## config.mk

```make
export PLATFORM = asap7
export DESIGN_NAME = iic_target_flat
export DESIGN_NICKNAME = d
export VERILOG_FILES = /design/src/rtl/iic_pkg.sv /design/src/rtl/iic_target_if.sv /design/src/rtl/iic_line_sync.sv /design/src/rtl/iic_target.sv /design/src/flat_wrapper.sv
export SDC_FILE = /design/constraint.sdc
export NUM_CORES = 1
export LEC_CHECK = 0
export ABC_AREA = 1
export BUFFER_PORTS_ARGS = -buffer_cell BUFx2_ASAP7_75t_R
export CAP_MARGIN = 20
export CORE_ASPECT_RATIO = 0.7
export CORE_UTILIZATION = 61
export CORNER = TC
export CTS_BUF_LIST = BUFx2_ASAP7_75t_R
export CTS_CLUSTER_DIAMETER = 8
export CTS_CLUSTER_SIZE = 40
export DETAILED_ROUTE_END_ITERATION = 8
export PLACE_DENSITY_LB_ADDON = 0.15
export SLEW_MARGIN = 15
export SYNTH_ARGS = -nofsm -noshare
export SYNTH_HDL_FRONTEND = slang
export SYNTH_HIERARCHICAL = 1
export SYNTH_MINIMUM_KEEP_SIZE = 0
export SYNTH_SLANG_ARGS = --single-unit
export TNS_END_PERCENT = 30
```

## constraint.sdc

```tcl
# times in ps, capacitances in fF
create_clock -name clk -period 340 [get_ports clk]
set_clock_uncertainty 5 [all_clocks]
set_input_delay 68 -clock clk [delete_from_list [all_inputs] [get_ports clk]]
set_output_delay 68 -clock clk [all_outputs]
set_load 2 [all_outputs]
```

## src/rtl/iic_pkg.sv

```systemverilog
// iic_pkg: shared FSM state type and bus-level constants for the IIC target.
package iic_pkg;
    typedef enum logic [2:0] {
        IDLE, ADDR, ADDR_ACK, RX_BYTE, RX_ACK, TX_BYTE, TX_ACK, WAIT_STOP
    } iic_target_state_t;
    localparam logic IIC_ACK      = 1'b0;
    localparam logic IIC_NACK     = 1'b1;
    localparam logic IIC_RW_WRITE = 1'b0;
endpackage

```

## src/rtl/iic_target_if.sv

```systemverilog
// iic_target_if: pad-side bus lines and core-side byte handshake of the IIC target.
interface iic_target_if #(parameter int word_width = 8);
    logic                  SCL_IN;
    logic                  SDA_IN;
    logic                  SDA_OUT;
    logic [word_width-1:0] RX_DATA;
    logic                  RX_VALID;
    logic [word_width-1:0] TX_DATA;
    logic                  TX_REQ;
    logic                  BUSY;
    modport master (output SCL_IN, SDA_IN, TX_DATA, input SDA_OUT, RX_DATA, RX_VALID, TX_REQ, BUSY);
    modport slave  (input SCL_IN, SDA_IN, TX_DATA, output SDA_OUT, RX_DATA, RX_VALID, TX_REQ, BUSY);
endinterface

```

## src/rtl/iic_line_sync.sv

```systemverilog
// iic_line_sync: multi-flop synchronizer for one bus line with rise/fall pulses.
// Resets to 1 so an idle (pulled-up) bus produces no spurious edge after reset.
module iic_line_sync #(
    parameter int STAGES = 2
) (
    input  logic clk,
    input  logic rst,
    input  logic line_i,
    output logic line_o,
    output logic rise_o,
    output logic fall_o
);
    logic [STAGES-1:0] sync_q;
    logic              prev_q;
    always_ff @(posedge clk or posedge rst) begin
        if (rst) begin
            sync_q <= '1;
            prev_q <= 1'b1;
        end else begin
            sync_q <= {sync_q[STAGES-2:0], line_i};
            prev_q <= sync_q[STAGES-1];
        end
    end
    assign line_o = sync_q[STAGES-1];
    assign rise_o = line_o & ~prev_q;
    assign fall_o = ~line_o & prev_q;
endmodule

```

## src/rtl/iic_target.sv

```systemverilog
// iic_target: oversampled bit-level IIC responder at a fixed 7-bit address.
// Bytes written by the initiator go to RX_DATA; read bytes come from TX_DATA on TX_REQ.
module iic_target
    import iic_pkg::*;
#(
    parameter int         word_width  = 8,
    parameter logic [6:0] TARGET_ADDR = 7'h42,
    parameter int         SYNC_STAGES = 2
) (
    input logic         clk,
    input logic         rst,
    iic_target_if.slave bus
);
    localparam int W  = word_width;
    localparam int CW = $clog2(word_width) + 1;
    localparam logic [CW-1:0] LAST = CW'(word_width - 1);

    logic scl, scl_rise, scl_fall, sda, sda_rise, sda_fall;
    iic_target_state_t state_q, state_d;
    logic [CW-1:0] cnt_q, cnt_d;
    logic [W-1:0]  shift_q, shift_d, rx_data_q, rx_data_d, shift_in;
    logic sda_q, sda_d, busy_q, busy_d, rx_valid_q, rx_valid_d;
    logic rw_q, rw_d, ack_q, ack_d, tx_req, start, stop;

    iic_line_sync #(.STAGES(SYNC_STAGES)) u_scl (
        .clk(clk), .rst(rst), .line_i(bus.SCL_IN), .line_o(scl), .rise_o(scl_rise), .fall_o(scl_fall)
    );
    iic_line_sync #(.STAGES(SYNC_STAGES)) u_sda (
        .clk(clk), .rst(rst), .line_i(bus.SDA_IN), .line_o(sda), .rise_o(sda_rise), .fall_o(sda_fall)
    );

    assign start    = scl & sda_fall;
    assign stop     = scl & sda_rise;
    assign shift_in = {shift_q[W-2:0], sda};

    always_ff @(posedge clk or posedge rst) begin
        if (rst) begin
            state_q    <= IDLE;
            cnt_q      <= '0;
            shift_q    <= '0;
            sda_q      <= 1'b1;
            busy_q     <= 1'b0;
            rx_data_q  <= '0;
            rx_valid_q <= 1'b0;
            rw_q       <= 1'b0;
            ack_q      <= 1'b0;
        end else begin
            state_q    <= state_d;
            cnt_q      <= cnt_d;
            shift_q    <= shift_d;
            sda_q      <= sda_d;
            busy_q     <= busy_d;
            rx_data_q  <= rx_data_d;
            rx_valid_q <= rx_valid_d;
            rw_q       <= rw_d;
            ack_q      <= ack_d;
        end
    end

    // ack_q marks the second half of an ACK slot (ADDR_ACK/RX_ACK) or a received ACK (TX_ACK)
    always_comb begin
        state_d    = state_q;
        cnt_d      = cnt_q;
        shift_d    = shift_q;
        sda_d      = sda_q;
        busy_d     = busy_q;
        rx_data_d  = rx_data_q;
        rx_valid_d = 1'b0;
        rw_d       = rw_q;
        ack_d      = ack_q;
        tx_req     = 1'b0;
        if (start) begin
            state_d = ADDR;
            cnt_d   = '0;
            sda_d   = 1'b1;
            ack_d   = 1'b0;
        end else if (stop) begin
            state_d = IDLE;
            cnt_d   = '0;
            sda_d   = 1'b1;
            busy_d  = 1'b0;
            ack_d   = 1'b0;
        end else begin
            case (state_q)
                ADDR: if (scl_rise) begin
                    shift_d = shift_in;
                    cnt_d   = cnt_q + 1'b1;
                    if (cnt_q == LAST) begin
                        cnt_d   = '0;
                        rw_d    = sda;
                        state_d = (shift_in[W-1 -: 7] == TARGET_ADDR) ? ADDR_ACK : WAIT_STOP;
                        busy_d  = (shift_in[W-1 -: 7] == TARGET_ADDR);
                    end
                end
                ADDR_ACK, RX_ACK: if (scl_fall) begin
                    ack_d = ~ack_q;
                    sda_d = ack_q ? 1'b1 : IIC_ACK;
                    if (ack_q) begin
                        if (state_q == ADDR_ACK && rw_q != IIC_RW_WRITE) begin
                            tx_req  = 1'b1;
                            shift_d = bus.TX_DATA;
                            sda_d   = bus.TX_DATA[W-1];
                            state_d = TX_BYTE;
                        end else begin
                            state_d = RX_BYTE;
                        end
                    end
                end
                RX_BYTE: if (scl_rise) begin
                    shift_d = shift_in;
                    cnt_d   = cnt_q + 1'b1;
                    if (cnt_q == LAST) begin
                        cnt_d      = '0;
                        rx_data_d  = shift_in;
                        rx_valid_d = 1'b1;
                        state_d    = RX_ACK;
                    end
                end
                TX_BYTE: if (scl_fall) begin
                    shift_d = shift_q << 1;
                    sda_d   = shift_q[W-2];
                    cnt_d   = cnt_q + 1'b1;
                    if (cnt_q == LAST) begin
                        sda_d   = 1'b1;
                        cnt_d   = '0;
                        state_d = TX_ACK;
                    end
                end
                TX_ACK: begin
                    if (scl_rise && !ack_q) begin
                        state_d = (sda == IIC_NACK) ? WAIT_STOP : TX_ACK;
                        busy_d  = (sda != IIC_NACK);
                        ack_d   = (sda != IIC_NACK);
                    end else if (scl_fall && ack_q) begin
                        ack_d   = 1'b0;
                        tx_req  = 1'b1;
                        shift_d = bus.TX_DATA;
                        sda_d   = bus.TX_DATA[W-1];
                        state_d = TX_BYTE;
                    end
                end
                default: ;
            endcase
        end
    end

    assign bus.SDA_OUT  = sda_q;
    assign bus.RX_DATA  = rx_data_q;
    assign bus.RX_VALID = rx_valid_q;
    assign bus.TX_REQ   = tx_req;
    assign bus.BUSY     = busy_q;
endmodule
```

## src/flat_wrapper.sv

```systemverilog
// flat-port wrapper written by rule: the top's interface ports become plain ports
module iic_target_flat import iic_pkg::*;
#(
    parameter int         word_width  = 8,
    parameter logic [6:0] TARGET_ADDR = 7'h42,
    parameter int         SYNC_STAGES = 2
)
  (clk, rst, bus_SCL_IN, bus_SDA_IN, bus_TX_DATA, bus_SDA_OUT, bus_RX_DATA, bus_RX_VALID, bus_TX_REQ, bus_BUSY);
  iic_target_if #(.word_width(word_width)) bus_i ();
  input logic clk;
  input logic rst;
  input wire logic [$bits(bus_i.SCL_IN)-1:0] bus_SCL_IN;
  input wire logic [$bits(bus_i.SDA_IN)-1:0] bus_SDA_IN;
  input wire logic [$bits(bus_i.TX_DATA)-1:0] bus_TX_DATA;
  output wire logic [$bits(bus_i.SDA_OUT)-1:0] bus_SDA_OUT;
  output wire logic [$bits(bus_i.RX_DATA)-1:0] bus_RX_DATA;
  output wire logic [$bits(bus_i.RX_VALID)-1:0] bus_RX_VALID;
  output wire logic [$bits(bus_i.TX_REQ)-1:0] bus_TX_REQ;
  output wire logic [$bits(bus_i.BUSY)-1:0] bus_BUSY;
  assign bus_i.SCL_IN = bus_SCL_IN;
  assign bus_i.SDA_IN = bus_SDA_IN;
  assign bus_i.TX_DATA = bus_TX_DATA;
  assign bus_SDA_OUT = bus_i.SDA_OUT;
  assign bus_RX_DATA = bus_i.RX_DATA;
  assign bus_RX_VALID = bus_i.RX_VALID;
  assign bus_TX_REQ = bus_i.TX_REQ;
  assign bus_BUSY = bus_i.BUSY;
  iic_target #(.word_width(word_width), .TARGET_ADDR(TARGET_ADDR), .SYNC_STAGES(SYNC_STAGES)) u_core (.clk(clk), .rst(rst), .bus(bus_i));
endmodule
```

==> results of run 1 <==
-- routing by layer --
metal | vias up | wire length [um] | global-route usage
M4 | 20 | 83 | 0.0297
M2 | 1174 | 225 | 0.226
M1 | 831 | - | -
M3 | 167 | 247 | 0.145
M7 | - | 0 | 0
M6 | 0 | 0 | 0
M5 | 0 | 14 | 0.0186
-- state kept, by name, indices dropped and copies added, names as in the netlist --
| name | flops |
|---|---|
| u_core/ack_q | 1 |
| u_core/bus.BUSY | 1 |
| u_core/bus.RX_DATA | 8 |
| u_core/bus.RX_VALID | 1 |
| u_core/bus.SDA_OUT | 1 |
| u_core/cnt_q | 4 |
| u_core/rw_q | 1 |
| u_core/shift_q | 7 |
| u_core/state_q | 3 |
| u_core/u_scl/prev_q | 1 |
| u_core/u_scl/sync_q | 2 |
| u_core/u_sda/prev_q | 1 |
| u_core/u_sda/sync_q | 2 |
-- cells by family after synthesis --
logic type	share of synthesized area
AND/OR/NAND/NOR	0.323
other	0.00416
AO/OA/AOI/OAI	0.179
flip-flops	0.397
buffers and inverters	0.0967
-- Yosys cell counts (5+ instances only) --
| master | count | area share |
|---|---|---|
| AO21x1 | 16 | 0.044 |
| NOR2x1 | 31 | 0.086 |
| NAND2x1 | 22 | 0.061 |
| OAI21x1 | 16 | 0.059 |
| AOI21x1 | 12 | 0.044 |
| AND3x1 | 7 | 0.019 |
| INVx1 | 34 | 0.047 |
| NAND3x1 | 13 | 0.066 |
| NOR2x2 | 5 | 0.023 |
| DFFASRHQNx1 | 33 | 0.40 |
-- through the flow --
step	worst slack, ps	util	cell area (um^2)	hold WS (ps)
2_1_floorplan	24.0	-	32.8	41.6
3_3_place_gp	32.9	0.734	35.5	42.0
3_5_place_dp	26.6	0.734	35.5	42.2
4_1_cts	9.71	0.745	36.0	5.07
5_1_grt	0.981	0.752	36.4	1.71
6_report	10.1	0.752	36.4	4.92
-- path summary, 6_finish.rpt --
path	from	end	slack [ps]	cells past startpoint
worst max-delay path	u_core/state_q[0]	bus_TX_REQ	10	4
max in group asynchronous	rst	u_core/bus.SDA_OUT	229	3
min in group asynchronous	rst	u_core/bus.BUSY	11	2
worst min-delay path	bus_SCL_IN	u_core/u_scl/sync_q[0]	5	1
worst min register to register	u_core/u_sda/sync_q[0]	u_core/u_sda/sync_q[1]	41	1
worst max register to register	u_core/u_scl/prev_q	u_core/shift_q[1]	24	9
-- final cells by class --
type	instances	area [um^2]	area share
tie	33	1.44	0.0397
clock buffer	5	0.365	0.0100
tap	42	1.22	0.0337
inverter	43	2.19	0.0601
clock inverter	3	0.175	0.00481
sequential	33	12.5	0.344
multi-input combinational	148	15.8	0.435
timing repair buffer	34	2.64	0.0725
-- power by group --
part	leakage [nW]	switching, mW	internal, mW
registers	5.30	0.0477	0.132
clock network	0.495	0.0394	0.0173
logic	18.2	0.228	0.138
==> results.sh, run 1 <==
export IMPL_critPathArrivalTime_ps=257
export IMPL_path_buf_inv=1
export IMPL_slowest_delay_ps=97
export IMPL_grt_pass1_wl_um=918
export IMPL_drt_pass1_iter_count=2
export IMPL_die_w_um=10.6
export IMPL_io_pins=24
export IMPL_crit_path_cell_trace="NAND2x2, AO21x1, NOR3x1, BUFx2"
export IMPL_grt_usage=0.0846
export IMPL_initial_utilization=0.652
export IMPL_gp_congestion=0.546
export IMPL_leakage_nw=24.0
export IMPL_port_buffers=23
export IMPL_overflow=0
export IMPL_max_cap_viol_count=0
export IMPL_layout_common_cells="INVx1 (34), DFFASRHQNx1 (33), TIEHIx1 (33), NOR2x1 (31), BUFx2 (28)"
export IMPL_fin_crit_sh=0.970
export IMPL_worst_pin_slew_ps=87.1
export IMPL_insertedDiodeCount=0
export IMPL_setup_viol_count_final=0
export IMPL_power_density_nw_per_um2=16600
export IMPL_syn_cell_area_um2=31.5
export IMPL_critPathKind="flip-flop to output pin"
export IMPL_drive_gt1_frac=0.241
export IMPL_drtIter0Drc=64
export IMPL_layout_cells_non_filler=341
export IMPL_syn_inst=233
export IMPL_crit_slowest_cell="DFFASRHQNx1"
export IMPL_routed_wl_um=571
export IMPL_max_freq_mhz=3030
export IMPL_hpwl_um=462
export IMPL_grt_pass1_vias=1978
export IMPL_cts_tree="done"
export IMPL_wl_per_cell_um=1.67
export IMPL_yosysWarningCount=35
export IMPL_drc=0
export IMPL_cts_sinks=33
export IMPL_vdd_drop_max_mv=6.31
export IMPL_avgSynthCellArea_um2=0.135
export IMPL_finalCriticalPeriod_ps=330
export IMPL_critical_path_top_delay_family="flip-flops"
export IMPL_hold_viol=0
export IMPL_vias_per_cell=6.43
export IMPL_area_growth_pct=15.4
export IMPL_p_total_mw=0.602
export IMPL_ctsHoldBuffers=0
export IMPL_clk_latency_ps=52
export IMPL_core_area_um2=48.4
export IMPL_num_rows=21
export IMPL_num_vias=2192
export IMPL_hold_class="input port to flip-flop"
export IMPL_crit_required_ps=267
export IMPL_rsz0062_at_grt="no"
export IMPL_final_nets=310
export IMPL_die_h_um=8.01
export IMPL_path_clk_slew_ps=34
export IMPL_clk_path_buf_depth=2
export IMPL_yosysSeqAreaShare=0.397
export IMPL_ctsRootBufferMaster="BUFx2"
export IMPL_layout_commonest_cell="INVx1"
export IMPL_cts_setup_buffers=0
export IMPL_dp_cells=329
export IMPL_grt_max_degree=25
export IMPL_crit_fanout=6
export IMPL_async_flop_share=1.00
export IMPL_cts_resized=0
export IMPL_status="complete, no violations"
export IMPL_endpoint_kind="output pin"
export IMPL_die_area_um2=84.9
export IMPL_postRouteAntennaNets=0
export IMPL_ys_flop_type="DFFASRHQNx1"
export IMPL_cts_inserted_buffers=5
export IMPL_fillCellCount=288
export IMPL_startpoint_type="flip-flop"
export IMPL_slew_viol_final=0
export IMPL_h_tree_depth=2
export IMPL_ys_ff_latch=33
export IMPL_ys_types=34
export IMPL_fin_tns_setup_ps=0
export IMPL_relSlewSlack=0.728
Power figures use the tool's default switching activity.
==> inputs of run 2 (changes only) <==
- CORE_UTILIZATION: 61 -> 62
- SYNTH_HIERARCHICAL: 1 -> unset
- SYNTH_MINIMUM_KEEP_SIZE: 0 -> unset
==> run 2 against run 1 <==
  * Synthesized cell count rose by 15%
  * Clock power increased by 5.8%
  * First-iteration DRC count up 84%
  * Worst setup slack better by 1.4 ps
  * Largest power group unchanged
==> results.sh, run 2 <==
export IMPL_slew_viol_final=0
export IMPL_postRouteAntennaNets=0
export IMPL_dp_cells=372
export IMPL_wl_per_cell_um=1.71
export IMPL_m2_length_um=271
export IMPL_crit_fanout=7
export IMPL_critPathKind="flip-flop to output pin"
export IMPL_gp_congestion=0.600
export IMPL_initial_utilization=0.638
export IMPL_max_cap_viol_count=0
export IMPL_ctsHoldBuffers=0
export IMPL_crit_end="bus_TX_REQ"
export IMPL_status="complete, no violations"
export IMPL_reg2reg_slack_ps=14
export IMPL_rsz0062_at_grt="no"
export IMPL_setup_viol_count_final=0
export IMPL_area_growth_pct=15.3
export IMPL_ys_flop_type="DFFASRHQNx1"
export IMPL_postLayoutSetupSlackWorst_ps=11.5
export IMPL_io_pins=24
export IMPL_clk_latency_ps=53
export IMPL_grtUsagem2=0.249
export IMPL_yosysMostFrequentCell="INVx1"
export IMPL_grt_max_degree=18
export IMPL_layout_common_cells="INVx1 (40), NAND2x1 (33), DFFASRHQNx1 (33), TIEHIx1 (33), NOR2x1 (30)"
export IMPL_vias_per_cell=6.27
export IMPL_dp_slack_ps=17.3
export IMPL_m3RoutedLength_um=283
export IMPL_ys_top_cells_by_area="DFFASRHQNx1 (35%), OAI21x1 (8.4%), NAND2x1 (8.3%)"
export IMPL_layout_commonest_cell="INVx1"
export IMPL_drt_pass1_iter_count=3
export IMPL_largest_reg_flops=8
export IMPL_worst_pin_slew_ps=167
export IMPL_fin_crit_sh=0.966
export IMPL_cts_tree="done"
export IMPL_grt_pass1_vias=2235
export IMPL_reg2reg_from="u_core.u_sda.sync_q[1]"
export IMPL_relSlewSlack=0.477
export IMPL_grtUsagem3=0.161
export IMPL_avgSynthCellArea_um2=0.134
export IMPL_fin_tns_setup_ps=0
export IMPL_reg2reg_depth=7
export IMPL_syn_cell_area_um2=35.9
export IMPL_critPathArrivalTime_ps=256
export IMPL_num_vias=2407
export IMPL_r2r_end="u_core.bus.RX_DATA[2]"
export IMPL_hold_class="input port to flip-flop"
export IMPL_grt_pass1_wl_um=1080
export IMPL_routed_wl_m4_um=87
export IMPL_async_flop_share=1.00
export IMPL_synth_area_leader_cell="DFFASRHQNx1"
export IMPL_overflow=0
export IMPL_ys_types=33
export IMPL_ctsRootBufferMaster="BUFx2"
export IMPL_placement_cell_area_um2=40.3
export IMPL_max_freq_mhz=3040
export IMPL_finalCriticalPeriod_ps=329
export IMPL_ys_ff_latch=33
export IMPL_path_clk_slew_ps=35
export IMPL_startpoint_type="flip-flop"
export IMPL_num_rows=23
export IMPL_fin_area_um2=41.4
export IMPL_die_h_um=8.37
export IMPL_cts_inserted_buffers=5
export IMPL_crit_required_ps=267
export IMPL_gr_usage_m4=0.0295
export IMPL_port_buffers=23
export IMPL_syn_inst=268
export IMPL_fillCellCount=311
export IMPL_die_area_um2=92.9
export IMPL_insertedDiodeCount=0
export IMPL_drc=0
export IMPL_multi_input_area_um2=19.9
export IMPL_synth_top_area_frac=0.348
export IMPL_endpoint_kind="output pin"
export IMPL_hold_viol=0
export IMPL_die_w_um=11.1
export IMPL_power_density_nw_per_um2=18800
export IMPL_final_core_util=0.735
export IMPL_core_area_um2=56.3
export IMPL_h_tree_depth=2
export IMPL_ff_latch_area_um2=12.5
export IMPL_critPathLaunch="u_core.state_q[1]"
export IMPL_synthTopCellsByCount="INVx1 (40), NAND2x1 (34), DFFASRHQNx1 (33)"
export IMPL_routed_wl_um=656
export IMPL_cts_sinks=33
export IMPL_final_nets=349
export IMPL_drive_gt1_frac=0.254
export IMPL_layout_cells_non_filler=384
export IMPL_hpwl_um=529
export IMPL_leakage_nw=27.7
export IMPL_yosysSeqAreaShare=0.348
export IMPL_grt_busiest_layer="M2"
export IMPL_yosysWarningCount=1
export IMPL_vdd_drop_max_mv=11.4
export IMPL_clk_path_buf_depth=2
export IMPL_drtIter0Drc=118
export IMPL_grt_usage=0.0935
-- run 2: layout make-up --
class,instances,share of cell area
Timing Repair Buffer,37,0.0729
Multi-Input combinational cell,177,0.481
Tie cell,33,0.0348
Inverter,50,0.0630
Clock buffer,6,0.0106
Tap cell,46,0.0324
Sequential cell,33,0.302
Clock inverter,2,0.00317
-- run 2: timing repair --
action                                  4_1_cts  5_1_grt
endpoints found under the hold margin         0        0
pin swaps                                     2        3
gates resized for setup                       2        2
endpoints found under the setup margin        1        1
setup buffers                                 2        2
-- run 2: worst min path at each step --
stage | start | to | slack [ps] | depth (start not counted)
floorplan | u_core.u_scl.sync_q[0] | u_core.u_scl.sync_q[1] | 42 | 1
global placement | u_core.u_sda.sync_q[0] | u_core.u_sda.sync_q[1] | 42 | 1
detailed placement | u_core.u_sda.sync_q[0] | u_core.u_sda.sync_q[1] | 42 | 1
CTS | bus_SDA_IN | u_core.u_sda.sync_q[0] | 6 | 1
global route | bus_SDA_IN | u_core.u_sda.sync_q[0] | 3 | 1
finish | bus_SDA_IN | u_core.u_sda.sync_q[0] | 7 | 1
-- run 2: through the flow --
| stage | power (mW) | hold slack, ps |
|---|---|---|
| finish | 0.779 | 7.07 |
| global route | 0.811 | 2.63 |
| CTS | 0.773 | 6.13 |
| detailed placement | 0.709 | 42.2 |
| global placement | 0.705 | 41.8 |
| floorplan | 0.660 | 41.6 |
-- run 2: routing by layer --
| layer | vias up | share of wire |
|---|---|---|
| M6 | 0 | 0 |
| M1 | 941 | - |
| M5 | 0 | 0.020 |
| M3 | 176 | 0.43 |
| M7 | - | 0 |
| M4 | 20 | 0.13 |
| M2 | 1270 | 0.41 |
-- run 2: kinds of logic after synthesis --
logic type | Yosys count | share of synthesized area
xor+xnor | 1 | 0.00446
flops | 33 | 0.348
other cells | 1 | 0.00122
compound gates | 61 | 0.190
simple gates | 115 | 0.355
buf+inv | 57 | 0.101
-- run 2: power breakdown --
group	internal, mW	switching (mW)
Sequential	0.146	0.0288
Clock	0.0198	0.0401
Combinational	0.191	0.353
Total	0.357	0.422
-- run 2: critical path, cell delays in order, from the launching register on --
cell         delay, ps
DFFASRHQNx1         60
BUFx3               35
NOR2x2              26
NAND2x2             22
NAND2x2             14
AND2x2              21
BUFx2               21
==> inputs of run 3 (changes only) <==
- PLACE_DENSITY: unset -> 0.92
- PLACE_DENSITY_LB_ADDON: 0.15 -> unset
==> run 3 against run 2 <==
  * Via count rose by 0.37%
  * Final area fell by 0.60%
  * Register-to-register slack improved by 5 ps
  * Die area did not move
  * Critical path type unchanged
  * Largest power group unchanged
==> results.sh, run 3 (synthesized netlist as in run 2, its figures left out) <==
export IMPL_cts_tree="done"
export IMPL_min_path_cells=2
export IMPL_final_core_util=0.731
export IMPL_critical_path_top_delay_family="flip-flops"
export IMPL_io_pins=24
export IMPL_whs_ps=21.0
export IMPL_final_nets=348
export IMPL_vias_per_cell=6.31
export IMPL_dp_cells=370
export IMPL_drtIter0Drc=65
export IMPL_vdd_drop_max_mv=8.65
export IMPL_leakage_nw=27.2
export IMPL_critPathArrivalTime_ps=256
export IMPL_reg2reg_depth=7
export IMPL_multi_input_area_um2=19.7
export IMPL_die_area_um2=92.9
export IMPL_crit_path_cell_trace="BUFx6f, INVx6, NAND2x2, NAND2x1, AND2x2, BUFx2"
export IMPL_layout_cells_non_filler=383
export IMPL_grt_pass1_wl_um=1020
export IMPL_power_density_nw_per_um2=19000
export IMPL_fin_crit_sh=0.968
export IMPL_ctsRootBufferMaster="BUFx2"
export IMPL_layout_commonest_cell="INVx1"
export IMPL_hold_viol=0
export IMPL_path_clk_slew_ps=35
export IMPL_slowest_delay_ps=77
export IMPL_max_freq_mhz=3040
export IMPL_worst_pin_slew_ps=108
export IMPL_postRouteAntennaNets=0
export IMPL_layout_common_cells="INVx1 (40), NAND2x1 (34), DFFASRHQNx1 (33), TIEHIx1 (33)"
export IMPL_clk_path_buf_depth=2
export IMPL_num_vias=2416
export IMPL_setup_viol_count_final=0
export IMPL_status="complete, no violations"
export IMPL_gp_congestion=0.569
export IMPL_cts_inserted_buffers=5
export IMPL_clk_latency_ps=54
export IMPL_cts_sinks=33
export IMPL_hold_class="input port to flip-flop"
export IMPL_crit_cells=6
export IMPL_startpoint_type="flip-flop"
export IMPL_area_growth_pct=14.6
export IMPL_hpwl_um=494
export IMPL_die_w_um=11.1
export IMPL_crit_slowest_cell="DFFASRHQNx1"
export IMPL_endpoint_kind="output pin"
export IMPL_drt_pass1_iter_count=4
export IMPL_grt_usage=0.0882
export IMPL_fin_tns_setup_ps=0
export IMPL_relSlewSlack=0.664
export IMPL_routed_wl_um=609
export IMPL_drive_gt1_frac=0.246
export IMPL_port_buffers=23
export IMPL_core_area_um2=56.3
export IMPL_initial_utilization=0.638
export IMPL_insertedDiodeCount=0
export IMPL_rsz0062_at_grt="no"
export IMPL_num_rows=23
export IMPL_finalCriticalPeriod_ps=329
export IMPL_grt_pass1_vias=2201
export IMPL_h_tree_depth=2
export IMPL_die_h_um=8.37
export IMPL_grt_max_degree=34
export IMPL_path_buf_inv=3
export IMPL_max_cap_viol_count=0
export IMPL_drc=0
export IMPL_crit_fanout=6
export IMPL_overflow=0
export IMPL_critPathKind="flip-flop to output pin"
export IMPL_wl_per_cell_um=1.59
export IMPL_slew_viol_final=0
export IMPL_ff_latch_area_um2=12.5
export IMPL_fillCellCount=286
export IMPL_crit_required_ps=267
export IMPL_largest_reg_flops=8
## run 3: cell types whose count changed in the layout (fill, tap and decap cells not counted)
cell and delta:
INVx5 +1, BUFx2 +1, NAND2x2 -1, BUFx3 -3, NAND3x1 +1, INVx2 -1, INVx4 +1, NAND3x2 -1
NAND2x1 +1
## run 3: cell type report
class                      count  share of cell area
multi-input combinational    177               0.479
sequential                    33               0.304
timing repair buffer          36              0.0705
inverter                      50              0.0634
tie                           33              0.0351
tap                           46              0.0326
clock buffer                   5             0.00885
clock inverter                 3             0.00637
## run 3: layer usage
| layer | routed length [um] | vias to the layer above | share of wire | global-route usage |
|---|---|---|---|---|
| M1 | - | 940 | - | - |
| M2 | 231 | 1286 | 0.38 | 0.220 |
| M3 | 276 | 172 | 0.45 | 0.164 |
| M4 | 88 | 18 | 0.14 | 0.0265 |
| M5 | 12 | 0 | 0.020 | 0.0217 |
| M6 | 0 | 0 | 0 | 0 |
| M7 | 0 | - | 0 | 0 |
## run 3: metrics by stage
| stage | cell area, um^2 | power [mW] | setup WS [ps] |
|---|---|---|---|
| after floorplan | 37.3 | 0.660 | 48.5 |
| after global placement | 40.0 | 0.699 | 27.0 |
| after detailed placement | 40.0 | 0.706 | 24.0 |
| after CTS | 41.0 | 0.779 | 2.10 |
| after global routing | 41.2 | 0.811 | 0.979 |
| final | 41.2 | 0.781 | 10.8 |
## run 3: power by group
| group | internal, mW | switching [mW] | leakage (nW) | total (mW) |
|---|---|---|---|---|
| Combinational | 0.193 | 0.347 | 21.1 | 0.539 |
| Clock | 0.0195 | 0.0446 | 0.648 | 0.0641 |
| Sequential | 0.146 | 0.0322 | 5.46 | 0.178 |
| Total | 0.358 | 0.423 | 27.2 | 0.781 |
## run 3: what timing repair did
action,in CTS,in global routing
hold buffers,0,2
hold endpoints to repair,0,2
setup buffers,3,0
gates resized for setup,0,2
endpoints found under the setup margin,1,1
## run 3: path summary, 6_finish.rpt
| check | start | end | slack (ps) |
|---|---|---|---|
| max in group asynchronous | rst | u_core.u_scl.prev_q | 226 |
| min in group asynchronous | rst | u_core.bus.BUSY | 38 |
| max reg2reg | u_core.u_sda.prev_q | u_core.bus.RX_DATA[3] | 19 |
| min reg2reg | u_core.u_sda.sync_q[0] | u_core.u_sda.sync_q[1] | 38 |
| max | u_core.state_q[2] | bus_TX_REQ | 11 |
| min | bus_SDA_IN | u_core.u_sda.sync_q[0] | 21 |
